## src/rtl/clk_monitor.sv

```systemverilog
// clk_monitor: measures mon_clk high/low phase lengths in clk cycles and flags window errors.
// Define CLK_MON_STALL_EN to build the stopped-clock timeout; without it stall stays 0.
module clk_monitor #(
   parameter int unsigned CNT_W    = 16,
   parameter int unsigned EXP_HIGH = 5,
   parameter int unsigned EXP_LOW  = 5,
   parameter int unsigned TOL      = 1,
   parameter int unsigned TIMEOUT  = 64
) (
   input  logic             clk,
   input  logic             rst_n,
   input  logic             mon_clk,
   input  logic             en,
   input  logic             err_clr,
   output logic [CNT_W-1:0] meas_high,
   output logic [CNT_W-1:0] meas_low,
   output logic             meas_valid,
   output logic             high_err,
   output logic             low_err,
   output logic             stall,
   output logic [7:0]       err_cnt
);

   localparam int unsigned ERR_W = 8;
   localparam logic [CNT_W-1:0] CNT_MAX    = '1;
   localparam logic [ERR_W-1:0] ERR_MAX    = '1;
   localparam logic [CNT_W:0]   EXP_HIGH_W = (CNT_W+1)'(EXP_HIGH);
   localparam logic [CNT_W:0]   EXP_LOW_W  = (CNT_W+1)'(EXP_LOW);
   localparam logic [CNT_W:0]   TOL_W      = (CNT_W+1)'(TOL);
   localparam logic [CNT_W-1:0] TIMEOUT_W  = CNT_W'(TIMEOUT);
`ifdef CLK_MON_STALL_EN
   localparam bit STALL_EN = 1'b1;
`else
   localparam bit STALL_EN = 1'b0;
`endif

   typedef enum logic [1:0] {S_IDLE, S_ARM, S_HIGH, S_LOW} state_e;

   state_e           state_q, state_d;
   logic             sync1_q, sync1_d, sync2_q, sync2_d, prev_q, prev_d;
   logic [2:0]       vld_q, vld_d;
   logic             rise_q, rise_d, fall_q, fall_d;
   logic [CNT_W-1:0] cnt_q, cnt_d;
   logic [CNT_W-1:0] meas_high_q, meas_high_d, meas_low_q, meas_low_d;
   logic             meas_valid_q, meas_valid_d;
   logic             high_err_q, high_err_d, low_err_q, low_err_d;
   logic             stall_q, stall_d;
   logic [ERR_W-1:0] err_cnt_q, err_cnt_d;
   logic             edge_c, timeout_c, err_inc_c;

   function automatic logic out_of_window(input logic [CNT_W-1:0] m, input logic [CNT_W:0] exp_len);
      logic [CNT_W:0] m_w;
      logic [CNT_W:0] diff;
      m_w  = {1'b0, m};
      diff = (m_w > exp_len) ? (m_w - exp_len) : (exp_len - m_w);
      return (diff > TOL_W) || (m == CNT_MAX);
   endfunction

   // Synchronizer and edge detect; edges are masked until prev holds a real post-reset sample
   always_comb begin
      sync1_d = mon_clk;
      sync2_d = sync1_q;
      prev_d  = sync2_q;
      vld_d   = {vld_q[1:0], 1'b1};
      rise_d  = vld_q[2] & sync2_q & ~prev_q;
      fall_d  = vld_q[2] & ~sync2_q & prev_q;
   end

   assign edge_c    = rise_q | fall_q;
   assign timeout_c = STALL_EN && ((state_q == S_HIGH) || (state_q == S_LOW)) &&
                      !edge_c && (cnt_q == TIMEOUT_W);

   always_ff @(posedge clk or negedge rst_n) begin
      if (!rst_n) state_q <= S_IDLE;
      else        state_q <= state_d;
   end

   always_comb begin
      state_d = state_q;
      if (!en) begin
         state_d = S_IDLE;
      end else begin
         case (state_q)
            S_IDLE:  state_d = S_ARM;
            S_ARM:   if (rise_q) state_d = S_HIGH;
            S_HIGH:  if (fall_q) state_d = S_LOW;  else if (timeout_c) state_d = S_ARM;
            S_LOW:   if (rise_q) state_d = S_HIGH; else if (timeout_c) state_d = S_ARM;
            default: state_d = S_IDLE;
         endcase
      end
   end

   always_comb begin
      cnt_d        = cnt_q;
      meas_high_d  = meas_high_q;
      meas_low_d   = meas_low_q;
      meas_valid_d = 1'b0;
      high_err_d   = 1'b0;
      low_err_d    = 1'b0;
      stall_d      = stall_q;

      if (state_q == S_IDLE)     cnt_d = '0;
      else if (edge_c)           cnt_d = CNT_W'(1);
      else if (cnt_q != CNT_MAX) cnt_d = cnt_q + CNT_W'(1);

      if (!en || (state_q == S_IDLE)) stall_d = 1'b0;
      else if (edge_c)                stall_d = 1'b0;
      else if (timeout_c)             stall_d = 1'b1;

      if (en && (state_q == S_HIGH) && fall_q) begin
         meas_high_d = cnt_q;
         high_err_d  = out_of_window(cnt_q, EXP_HIGH_W);
      end
      if (en && (state_q == S_LOW) && rise_q) begin
         meas_low_d   = cnt_q;
         meas_valid_d = 1'b1;
         low_err_d    = out_of_window(cnt_q, EXP_LOW_W);
      end

      // Error sources are mutually exclusive in any one cycle
      err_inc_c = high_err_d | low_err_d | (stall_d & ~stall_q);
      if (err_clr)                            err_cnt_d = ERR_W'(err_inc_c);
      else if (err_inc_c && err_cnt_q != ERR_MAX) err_cnt_d = err_cnt_q + ERR_W'(1);
      else                                    err_cnt_d = err_cnt_q;
   end

   always_ff @(posedge clk or negedge rst_n) begin
      if (!rst_n) begin
         sync1_q      <= 1'b0;
         sync2_q      <= 1'b0;
         prev_q       <= 1'b0;
         vld_q        <= '0;
         rise_q       <= 1'b0;
         fall_q       <= 1'b0;
         cnt_q        <= '0;
         meas_high_q  <= '0;
         meas_low_q   <= '0;
         meas_valid_q <= 1'b0;
         high_err_q   <= 1'b0;
         low_err_q    <= 1'b0;
         stall_q      <= 1'b0;
         err_cnt_q    <= '0;
      end else begin
         sync1_q      <= sync1_d;
         sync2_q      <= sync2_d;
         prev_q       <= prev_d;
         vld_q        <= vld_d;
         rise_q       <= rise_d;
         fall_q       <= fall_d;
         cnt_q        <= cnt_d;
         meas_high_q  <= meas_high_d;
         meas_low_q   <= meas_low_d;
         meas_valid_q <= meas_valid_d;
         high_err_q   <= high_err_d;
         low_err_q    <= low_err_d;
         stall_q      <= stall_d;
         err_cnt_q    <= err_cnt_d;
      end
   end

   assign meas_high  = meas_high_q;
   assign meas_low   = meas_low_q;
   assign meas_valid = meas_valid_q;
   assign high_err   = high_err_q;
   assign low_err    = low_err_q;
   assign stall      = stall_q & STALL_EN;
   assign err_cnt    = err_cnt_q;

endmodule

```

## config.mk

```make
export PLATFORM = ihp-sg13g2
export DESIGN_NAME = clk_monitor
export DESIGN_NICKNAME = d
export VERILOG_FILES = /design/src/rtl/clk_monitor.sv
export SDC_FILE = /design/constraint.sdc
export NUM_CORES = 1
export LEC_CHECK = 0
export BUFFER_PORTS_ARGS = -buffer_cell sg13g2_buf_2
export CORE_ASPECT_RATIO = 0.7
export CORE_MARGIN = 20
export CORE_UTILIZATION = 56
export CTS_CLUSTER_DIAMETER = 50
export CTS_CLUSTER_SIZE = 7
export DETAILED_ROUTE_END_ITERATION = 8
export GPL_TIMING_DRIVEN = 1
export PLACE_DENSITY = 0.82
export SETUP_SLACK_MARGIN = 0.15
export SLEW_MARGIN = 20
export SYNTH_ARGS = -nofsm -noshare
export SYNTH_HDL_FRONTEND = slang
export SYNTH_SLANG_ARGS = --single-unit
```

## constraint.sdc

```tcl
create_clock -name clk -period 1.35 [get_ports clk]
set_input_delay 0.0675 -clock clk [delete_from_list [all_inputs] [get_ports clk]]
set_output_delay 0.0675 -clock clk [all_outputs]
set_load 0.02 [all_outputs]
```

[Word level (Yosys, flattened, before mapping)]
Cells that the tools add are included.
Storage, ports and cells
  register bits after elaboration: 70
  bits of input ports: 5
  output and inout bits: 44
  word-level logic and storage cells: 68
Cells by class
  add/sub/neg operators: 4
  $lt $le $gt $ge: 2
  equality and inequality tests: 8
  mux-type cells: 15
  bitwise operators: 11
  reduce and logical (&&, ||, !) cells: 13
Operators by type and width (count)
  16-bit 2-to-1 mux: 3
  17-bit by 1-bit > comparator with 1-bit output, second input constant: 1
  17-bit 2-to-1 mux: 1
  16-bit by 3-bit subtractor with 17-bit output, second input constant: 1
  3-bit by 16-bit subtractor with 17-bit output, first input constant: 1
  16-bit by 1-bit adder with 16-bit output, second input constant: 1
  16-bit == test, second input constant: 1
  16-bit by 3-bit > comparator with 1-bit output, second input constant: 1
  8-bit 2-to-1 mux: 2
  16-bit != test, second input constant: 1
  8-bit by 1-bit adder with 8-bit output, second input constant: 1
  8-bit != test, second input constant: 1
  2-bit 2-to-1 mux: 3
  2-bit case mux with 3 select lines: 1
  1-bit bitwise AND: 5
  1-bit logical AND: 5
  1-bit 2-to-1 mux: 5
  2-bit == test, second input constant: 2
  3-bit by 2-bit != test with 1-bit output, second input constant: 1
  3-bit != test, second input constant: 1
  1-bit inverter: 3
  1-bit OR: 3
  3-bit nonzero test: 1
  2-bit by 1-bit == test with 1-bit output, second input constant: 1
  other kinds (6): 7

[Logic depth before layout (Yosys ltp)]
Gate-level depths: netlist of the first run.
  depth in word-level cells: 10
  gate-level depth with buffers: 6

[Worst setup path before layout of the first run]
No wires, ideal clock.
  path kind: reg-to-reg
  start point: register cnt_q[7]
  end point: register err_cnt_q[1], in the netlist err_cnt[1]
  setup time: 124 ps
  arrival: 972 ps
  data required time: 1226 ps
  setup slack: 254 ps
  stages on the path, launching flop included: 7
  period minus slack after synthesis: 1096 ps
  cell sequence: dfrbpq_1 or4_1 or4_1 o21ai_1 buf_4 nand3b_1 a21oi_2
On the way
  longest elaborated chain between the ends: 9
  elaborated cells on any way between the ends: 13
  those cells by class: add/sub: 2; order compare: 2; eq/ne: 1; mux: 3; bitwise: 2; reduce/logical: 3
Ends and longest elaborated chain
  from (decl): RTL line 43  | logic [CNT_W-1:0] cnt_q, cnt_d;
  from (signal assigned): RTL line 150  | cnt_q <= cnt_d;
  3-bit by 16-bit subtractor with 17-bit output, or another cell as far along: RTL line 55  | diff = (m_w > exp_len) ? (m_w - exp_len) : (exp_len - m_w);
  17-bit 2-to-1 mux: RTL line 55
  17-bit by 1-bit > comparator with 1-bit output: RTL line 56  | return (diff > TOL_W) || (m == CNT_MAX);
  1-bit logical OR *: RTL line 56
  1-bit 2-to-1 mux (on tied branches): RTL line 110, 114
  1-bit OR * (2 in a row): RTL line 121  | err_inc_c = high_err_d | low_err_d | (stall_d & ~stall_q);
  1-bit logical AND *: RTL line 123  | else if (err_inc_c && err_cnt_q != ERR_MAX) err_cnt_d = err_cnt_q + ERR_W'(1);
  2-bit nonzero test (no line) *
  to (signal assigned): RTL line 157  | err_cnt_q <= err_cnt_d;
  to (decl): RTL line 48  | logic [ERR_W-1:0] err_cnt_q, err_cnt_d;
Mark *: on every way between the ends. The rest lies on a longest branch, timed or not.
A chain may end at the register's enable or synchronous reset.

[Worst setup path after layout of the first run]
  start point: register cnt_q[1]
  end point: register cnt_q[14]
On the way
  longest elaborated chain between the ends: 4
  elaborated cells on any way between the ends: 6
  those cells by class: add/sub: 1; eq/ne: 1; mux: 3; reduce/logical: 1
Ends and longest elaborated chain
  16-bit by 1-bit adder with 16-bit output: RTL line 104  | else if (cnt_q != CNT_MAX) cnt_d = cnt_q + CNT_W'(1);
  16-bit 2-to-1 mux: RTL line 104
  16-bit 2-to-1 mux: RTL line 103  | else if (edge_c) cnt_d = CNT_W'(1);
  16-bit 2-to-1 mux: RTL line 102  | if (state_q == S_IDLE) cnt_d = '0;
Parallel ways exist; a longest one is shown, timed or not. The select of a mux whose other input is x is not followed.

==> results of run 1 <==
[cells by family (layout without fill, tap and decap cells)]
| family | after synthesis | after routing |
|---|---|---|
| flops | 69 | 69 |
| buf+inv | 19 | 131 |
| compound gates | 31 | 31 |
| other cells | 2 | 2 |
| mux | 30 | 30 |
| simple gates | 92 | 92 |
| xor+xnor | 5 | 5 |
[layer usage]
metal / up-vias / routed length, um
Metal3: 27 / 4257
Metal1: 1140 / -
Metal2: 913 / 4418
Metal5: - / 2
Metal4: 2 / 127
[through the flow]
| step | utilization [%] | power, mW | setup WS (ns) |
|---|---|---|---|
| after floorplan | - | 2.860 | 0.2538 |
| after global placement | 67.28 | 2.913 | 0.1089 |
| after detailed placement | 67.28 | 2.916 | 0.07474 |
| after CTS | 73.40 | 4.386 | 0.1632 |
| after global routing | 74.59 | 4.479 | 0.1073 |
| final | 74.59 | 4.362 | 0.1875 |
[state kept, by name (all words and copies together), names as in the netlist, 2 cells and up]
name       cells
cnt_q         16
err_cnt        8
meas_high     16
meas_low      16
state_q        2
vld_q          3
[worst max-delay path: stages, from the launching register on]
cell,delay (ns)
dfrbpq_1,0.24
and4_1,0.22
nand3_1,0.10
buf_2,0.14
nor3_2,0.10
mux2_1,0.18
nor2b_1,0.07
[layout by cell type, fill, tap and decap left out, drive strengths merged]
| cell | n |
|---|---|
| buf | 105 |
| dfrbpq | 69 |
| mux2 | 30 |
| nor2 | 24 |
| inv | 22 |
| a21oi | 16 |
| nand2 | 15 |
| o21ai | 12 |
| nor3 | 12 |
| and4 | 7 |
| nor2b | 6 |
| xnor2 | 5 |
| nand4 | 4 |
| and2 | 4 |
| nand3 | 4 |
| dlygate4sd3 | 4 |
| nor4 | 3 |
| or3 | 3 |
| nand2b | 3 |
| or4 | 2 |
| or2 | 2 |
| and3 | 2 |
| a221oi | 2 |
| nand3b | 1 |
| a21o | 1 |
| tielo | 1 |
| tiehi | 1 |
[power by group]
part	switching, mW	internal (mW)
clock network	0.548	0.916
logic	0.0609	0.0375
registers	0.0132	2.79
[what timing repair did]
item                                   4_1_cts  5_1_grt
hold buffers                                 4        0
endpoints found under the hold margin       13        0
gates resized for setup                      4        6
pin swaps                                    3       10
setup endpoints to repair                    7       18
setup buffers                                2       10
[worst paths after layout]
path / slack [ns] / endpoint / cells after the start
setup / recovery: 0.19 / cnt_q[14] / 6
hold / removal: 0.19 / vld_q[2] / 0
setup reg to reg: 0.19 / cnt_q[14] / 6
hold reg to reg: 0.19 / vld_q[2] / 0
max in group asynchronous: 0.57 / meas_low[5] / 4
min in group asynchronous: 0.32 / prev_d / 2
[area by class of cell]
type,instances,area [um^2]
clock buffer,17,391.9
clock inverter,11,59.88
fill,378,2241
inverter,11,59.88
multi-input combinational,158,1856
sequential,69,3387
tie,2,14.52
timing repair buffer,92,807.4
==> impl_metrics.ini, run 1 <==
[synth]
avgSynthCellArea_um2 = 21.64
synth-seq-area-share_pct = 62.98
yosys.cell_types.count = 34
synth_compound_area_share_pct = 6.018
synth_comb_area_leader = simple AND/OR/NAND/NOR gates
synth-seq-cells = 69
synth.area.mux_share_pct = 10.21
synth_ff_type = dfrbpq_1
synthCells = 248
synth_common_cells = dfrbpq_1 (69), mux2_1 (28), nor2_1 (22)
synth_xor_area_share_pct = 1.352
synth_top_cell_by_area = dfrbpq_1
synth.most_common_cell = dfrbpq_1
yosysTopAreaCellShare_pct = 62.98
syn_area_um2 = 5367
yosys.area_share.simple_pct = 16.63
synth_fp_nets = 253
yosys_warnings = 1
synthTopCellsByArea = dfrbpq_1 (63%), mux2_1 (9.5%), nor2_1 (3.0%), nand2_1 (2.0%), o21ai_1 (2.0%)

[placed_design]
dp_hpwl_um = 6542
gp_congestion = 0.4973
placed_cells = 316
port_buffers = 47
placed_area_um2 = 5933

[final_layout]
drive_above_1_share_pct = 26.39
fin_area_um2 = 6577
nets = 356
syn_to_final_growth_pct = 22.55
stdcell_count = 360
diodes = 0

[cts]
root_buffer = buf_4
cts.path.max_buffers = 2
cts_tree = built
clk_latency_ns = 0.33
cts_sinks = 69
cts_made_buffers = 17
htreeDepth = 4
clk_pin_slew_worst_paths_ns = 0.03

[status]
violations = fanout limit
outcome = finished, violations left

[timing]
rsz0062_at_grt = true
finalSetupTns_ns = 0
fin_crit_sh_pct = 86.11
hold_viol_final = 0
fanout_violations = 1
finClkSkew_ns = 0.003922
max_freq_ghz = 0.8602
slew_headroom_pct = 91.45
holdWs_ns = 0.1940
tightest_slew_ns = 0.2143
post-route-min-period_ns = 1.163
slew_viol_final = 0
setup_viol = 0

[floorplanning]
die_width_um = 157.0
die_area_um2 = 19140
initial_core_util_pct = 60.86
core_um2 = 8818
rows = 20
tap-cell-count = 0
die_h_um = 121.9
num_io_pins = 49

[pwr]
peakVddDrop_mv = 5.778
power.static_leakage_nw = 182.4
p_per_area_nw_per_um2 = 663.2

[routing]
drt_wl_total_um = 8805
post_drt_wl_per_cell_um = 24.46
viasPerCell = 5.783
first_pass_iters = 4
drc = 0
drt_iter0_markers = 61
antenna_left = 0
dr_total_vias = 2082

[global_route]
antenna_found_initial = 0
grt_max_degree = 17
globalRouteOverflowTotal = 0
grt_pass1_vias = 2096
use_metal2_pct = 14.99
grt_use_total_pct = 6.468
metal4_usage_pct = 0
grt-busiest-layer = Metal2
grt_pass1_wl_um = 13440
use_metal3_pct = 11.32

[flow_run]
cap_viol_max_count = 0

[worst_setup_path]
critPathKind = reg -> reg
critPathRequiredTime_ns = 1.56
critPathMaxFanout = 8
arrival_ns = 1.38
crit_start = cnt_q[1]
crit_path_start_kind = register
critPathCaptureType = register
reg2reg_from = cnt_q[1]

[worst_hold_path]
hp-class = reg -> reg
hold_path.startpoint = vld_q[1]
No activity file was read; power rests on OpenSTA's default activity.
==> run 2: changes to the inputs <==
Settings changed: CORE_UTILIZATION 56 to 45, PLACE_DENSITY 0.82 to 0.68, SLEW_MARGIN 20 to 5.
Clock period 1.35 ns to 1.5 ns, I/O delays scaled along.
==> run 2 against run 1 <==
Net effect: the run still ends with fanout limit unresolved; final cell count is 4.4% lower; critical endpoint unchanged; non-clock buffer count is 16 lower; global-route usage is 0.90 points lower; fmax is 6.9% lower; first-iteration DRC count is 57% higher; final area is 2.2% lower; clock power is 9% lower; largest cell class unchanged; critical path depth stayed put.
==> impl_metrics.ini, run 2 (synthesized netlist as in run 1, its figures left out) <==
[timing]
max_freq_ghz = 0.8012
setup_viol = 0
rsz0062_at_grt = true
fin_crit_sh_pct = 83.21
post-route-min-period_ns = 1.248
finClkSkew_ns = 0.004277
slew_headroom_pct = 90.50
hold_viol_final = 0
fanout_violations = 1
tightest_slew_ns = 0.2382
slew_viol_final = 0
finalSetupTns_ns = 0

[floorplanning]
initial_core_util_pct = 47.46
tap-cell-count = 0
die_width_um = 170.5
num_io_pins = 49
core_um2 = 11310
rows = 23
die_area_um2 = 22400
die_h_um = 131.4

[worst_setup_path]
r2r_cells = 6
r2r_setup_slack_ns = 0.25
crit_path_top_delay_cell = and4_1
path_cells = and4_1 -> nand3_1 -> buf_1 -> nor3_2 -> mux2_1 -> nor2b_1
reg2reg_from = cnt_q[1]
r2r_end = cnt_q[14]
crit_buf_inv = 1
crit_family = simple AND/OR/NAND/NOR gates
critPathMaxStageDelay_ns = 0.25
arrival_ns = 1.47
critPathKind = reg -> reg
critPathRequiredTime_ns = 1.72
critPathCaptureType = register
crit_path_start_kind = register
critPathMaxFanout = 8

[worst_hold_path]
hold_depth = 0
hp-class = reg -> reg
hold_path.startpoint = vld_q[1]
holdPathEnd = vld_q[2]

[routing]
antenna_left = 0
drc = 0
drt_iter0_markers = 96
viasPerCell = 5.913
drt_wl_total_um = 8808
post_drt_wl_per_cell_um = 25.60
first_pass_iters = 5
dr_total_vias = 2034

[global_route]
antenna_found_initial = 0
grt_max_degree = 17
globalRouteOverflowTotal = 0
grt_pass1_wl_um = 13740
grt_pass1_vias = 2152
grt_use_total_pct = 5.566

[placed_design]
placed_cells = 311
port_buffers = 47
dp_hpwl_um = 6594
gp_congestion = 0.4974

[cts]
clk_latency_ns = 0.34
htreeDepth = 4
root_buffer = buf_4
cts_sinks = 69
cts.path.max_buffers = 2
cts_tree = built
clk_pin_slew_worst_paths_ns = 0.03
cts_made_buffers = 17

[final_layout]
syn_to_final_growth_pct = 19.81
fillers = 590
diodes = 0
final_cell_mix = dfrbpq_1 (68), buf_2 (48), mux2_1 (28)
final_common_cell = dfrbpq_1
stdcell_count = 344
nets = 340
fin_util_pct = 56.86
drive_above_1_share_pct = 24.42

[status]
violations = fanout limit
outcome = finished, violations left

[pwr]
p_int_mw = 3.364
p_per_area_nw_per_um2 = 612.3
power_frac_seq_pct = 64.0
clkPwrFrac_pct = 33.8
power.static_leakage_nw = 345.9
switchingPower_mw = 0.5725
combinationalPowerShare_pct = 2.2
netSwitchingFraction_pct = 14.54
peakVddDrop_mv = 5.248

[flow_run]
cap_viol_max_count = 0
## run 2: cell count changes in the layout (fill, tap and decap cells not counted), sizes merged
cell and change:
buf -16
## run 2: cell type report
cell class | instances | area (um^2) | share of cell area, %
clock buffers | 17 | 391.9 | 6.095
clock inverters | 11 | 59.88 | 0.9312
inverters | 11 | 59.88 | 0.9312
multi-input cells | 158 | 1847 | 28.72
flip-flops and latches | 69 | 3382 | 52.60
tie cells | 2 | 14.52 | 0.2257
repair buffers | 76 | 675.0 | 10.50
## run 2: timing repair
item | in CTS | in global routing
hold endpoints to repair | 14 | 0
endpoints found under the setup margin | 0 | 6
gates resized for setup | 0 | 3
hold buffers | 4 | 0
setup buffers | 0 | 1
## run 2: worst register-to-register path: cells and delay by family (launching register included)
kind	cells	stage delay, ns
and+or+nand+nor	4	0.54
muxes	1	0.18
DFF	1	0.24
buffers and inverters	1	0.17
## run 2: power by group through the flow
stage	clock [mW]	sequential (mW)	combinational [mW]
after global placement	0	2.54	0.0800
after floorplan	0	2.54	0.0302
final	1.33	2.52	0.0868
after detailed placement	0	2.54	0.0815
after global routing	1.42	2.52	0.0966
after CTS	1.35	2.52	0.0879
## run 2: per-stage QoR
stage          worst slack [ns]  hold WS [ns]  power, mW  instance area (um^2)
3_5_place_dp             0.2261        0.1662      2.624                  5891
6_report                 0.2518        0.1968      3.937                  6430
5_1_grt                  0.1430        0.1799      4.037                  6430
4_1_cts                  0.1955        0.1894      3.958                  6408
3_3_place_gp             0.2409        0.1662      2.622                  5891
2_1_floorplan            0.4038        0.1072      2.574                  5367
## run 2: per-layer routing
| metal | vias to the layer above | wire length [um] | share of wire, % | global-route usage, % |
|---|---|---|---|---|
| Metal1 | 1105 | - | - | - |
| Metal3 | 14 | 4443 | 50 | 10.48 |
| Metal5 | - | 0 | 0 | 0 |
| Metal4 | 0 | 46 | 0.52 | 0 |
| Metal2 | 915 | 4317 | 49 | 11.87 |
## run 2: how the worst max path moves through the flow
| stage | from | endpoint | slack [ns] | cells past startpoint |
|---|---|---|---|---|
| after CTS | cnt_q[10] | err_cnt[3] | 0.20 | 6 |
| after global placement | cnt_q[7] | err_cnt[3] | 0.24 | 6 |
| after detailed placement | cnt_q[10] | err_cnt[3] | 0.23 | 6 |
| after floorplan | cnt_q[7] | err_cnt[1] | 0.40 | 6 |
| final | cnt_q[1] | cnt_q[14] | 0.25 | 6 |
| after global routing | cnt_q[6] | err_cnt[3] | 0.14 | 6 |
==> run 3: changes to the inputs <==
Clock period 1.5 ns to 1.2 ns, I/O delays scaled along.
==> run 3 against run 2 <==
Net effect: clock power increased by 29%; wire length is 13% higher; critical path depth is 1 higher; register-to-register slack worse by 0.26 ns; sequential share of layout area shrank 4.3 points; the run ends with hold timing, fanout limit, setup timing unresolved; final cell count rose by 15%; sequential cell count stayed put.
==> impl_metrics.ini, run 3 (synthesized netlist as in run 1, its figures left out) <==
[status]
outcome = finished, violations left
violations = hold timing, fanout limit, setup timing

[worst_setup_path]
crit_path_top_delay_cell = or4_1
critPathRequiredTime_ns = 1.41
critPathMaxFanout = 3
critPathMaxStageDelay_ns = 0.22
crit_end = err_cnt[4]
crit_path_start_kind = register
r2r_cells = 7
crit_family = simple AND/OR/NAND/NOR gates
crit_cells = 7
r2r_setup_slack_ns = -0.006
crit_buf_inv = 2
arrival_ns = 1.41
critPathKind = reg -> reg
critPathCaptureType = register
reg2reg_from = cnt_q[6]
crit_start = cnt_q[6]
path_cells = or4_1 -> or4_1 -> o21ai_1 -> buf_1 -> buf_2 -> o21ai_1 -> a21oi_2
r2r_end = err_cnt[4]

[cts]
cts_tree = built
cts_made_buffers = 17
cts_hold_repair.buffers = 3
root_buffer = buf_4
cts.path.max_buffers = 2
clk_latency_ns = 0.33
cts_sinks = 69
clk_pin_slew_worst_paths_ns = 0.03
htreeDepth = 4

[floorplanning]
rows = 23
tap-cell-count = 0
core_um2 = 11310
num_io_pins = 49
initial_core_util_pct = 47.46
die_area_um2 = 22400
die_width_um = 170.5
die_h_um = 131.4

[timing]
finClkSkew_ns = 0.006379
rsz0062_at_grt = true
hold_viol_final = 7
setup_viol = 2
post-route-min-period_ns = 1.206
fin_crit_sh_pct = 100.5
holdWs_ns = -0.07362
tightest_slew_ns = 0.2558
slew_viol_final = 0
finalSetupTns_ns = -0.009757
max_freq_ghz = 0.8289
slew_headroom_pct = 89.80
final.setup.worst_slack_ns = -0.006361
fanout_violations = 1

[worst_hold_path]
hold_depth = 2
hp-class = in -> reg

[final_layout]
drive_above_1_share_pct = 31.82
diodes = 0
fillers = 556
nets = 388
fin_area_um2 = 7029
final_common_cell = dfrbpq_1
final_cell_mix = dfrbpq_1 (61), buf_1 (57), buf_2 (57)
syn_to_final_growth_pct = 30.97

[routing]
antenna_left = 0
drt_wl_total_um = 9947
drt_iter0_markers = 80
first_pass_iters = 4
post_drt_wl_per_cell_um = 25.12
drc = 0
viasPerCell = 5.659
dr_total_vias = 2241

[pwr]
power_frac_seq_pct = 63.1
p_int_mw = 4.250
p_per_area_nw_per_um2 = 710.3
netSwitchingFraction_pct = 14.87
power.static_leakage_nw = 316.5
combinationalPowerShare_pct = 2.5
switchingPower_mw = 0.7423
peakVddDrop_mv = 8.819
clkPwrFrac_pct = 34.5

[global_route]
grt_pass1_wl_um = 15120
grt_use_total_pct = 6.067
antenna_found_initial = 0
globalRouteOverflowTotal = 0
grt_max_degree = 17
grt_pass1_vias = 2324

[placed_design]
placed_area_um2 = 6096
gp_congestion = 0.5004
port_buffers = 47
dp_hpwl_um = 7197

[flow_run]
cap_viol_max_count = 0
run 3: cell count changes in the layout (fill, tap and decap cells not counted), sizes merged:
| cell | previous run | this run |
|---|---|---|
| buf | 89 | 142 |
| dlygate4sd3 | 4 | 3 |
run 3: per-layer routing:
| layer | global-route usage, % | up-vias | wire length, um |
|---|---|---|---|
| Metal4 | 0 | 0 | 92 |
| Metal1 | - | 1206 | - |
| Metal3 | 10.92 | 18 | 4734 |
| Metal5 | 0 | - | 0 |
| Metal2 | 13.58 | 1017 | 5120 |
run 3: final cells by class:
cell class / instances / area, um^2 / area share [%]
tie cells: 2 / 14.52 / 0.2065
flip-flops and latches: 69 / 3395 / 48.30
clock buffers: 21 / 420.9 / 5.989
clock inverters: 11 / 59.88 / 0.8518
inverters: 11 / 59.88 / 0.8518
repair buffers: 124 / 1156 / 16.44
multi-input cells: 158 / 1923 / 27.36
run 3: metrics by stage:
step                      setup slack (ns)  utilization [%]  power, mW  hold WS, ns  std cells
final                            -0.006361            62.15      4.993     -0.07362        396
after floorplan                     0.1371                -      3.218      0.09223        248
after global placement             0.02270            53.91      3.283       0.1515        335
after CTS                          0.04134            60.23      5.020     -0.08216        387
after global routing              -0.05848            62.15      5.131     -0.08151        396
after detailed placement          -0.07531            53.91      3.285       0.1522        335
run 3: how the worst min path moves through the flow:
| stage | slack [ns] | startpoint | endpoint |
|---|---|---|---|
| 3_3_place_gp | 0.15 | mon_clk | sync1_q |
| 6_report | -0.07 | err_clr | err_cnt[3] |
| 5_1_grt | -0.08 | err_clr | err_cnt[4] |
| 2_1_floorplan | 0.09 | mon_clk | sync1_q |
| 4_1_cts | -0.08 | err_clr | err_cnt[3] |
| 3_5_place_dp | 0.15 | mon_clk | sync1_q |
run 3: what timing repair did:
item	in CTS	in global routing
endpoints found under the setup margin	33	46
gates resized for setup	13	34
setup buffers	17	9
endpoints found under the hold margin	13	7
pin swaps	19	24
run 3: power groups by stage:
stage               clock network, mW  logic, mW  registers (mW)
finish                           1.72      0.123            3.15
global route                     1.85      0.135            3.15
CTS                              1.76      0.117            3.15
detailed placement                  0      0.107            3.18
global placement                    0      0.106            3.18
floorplan                           0     0.0378            3.18
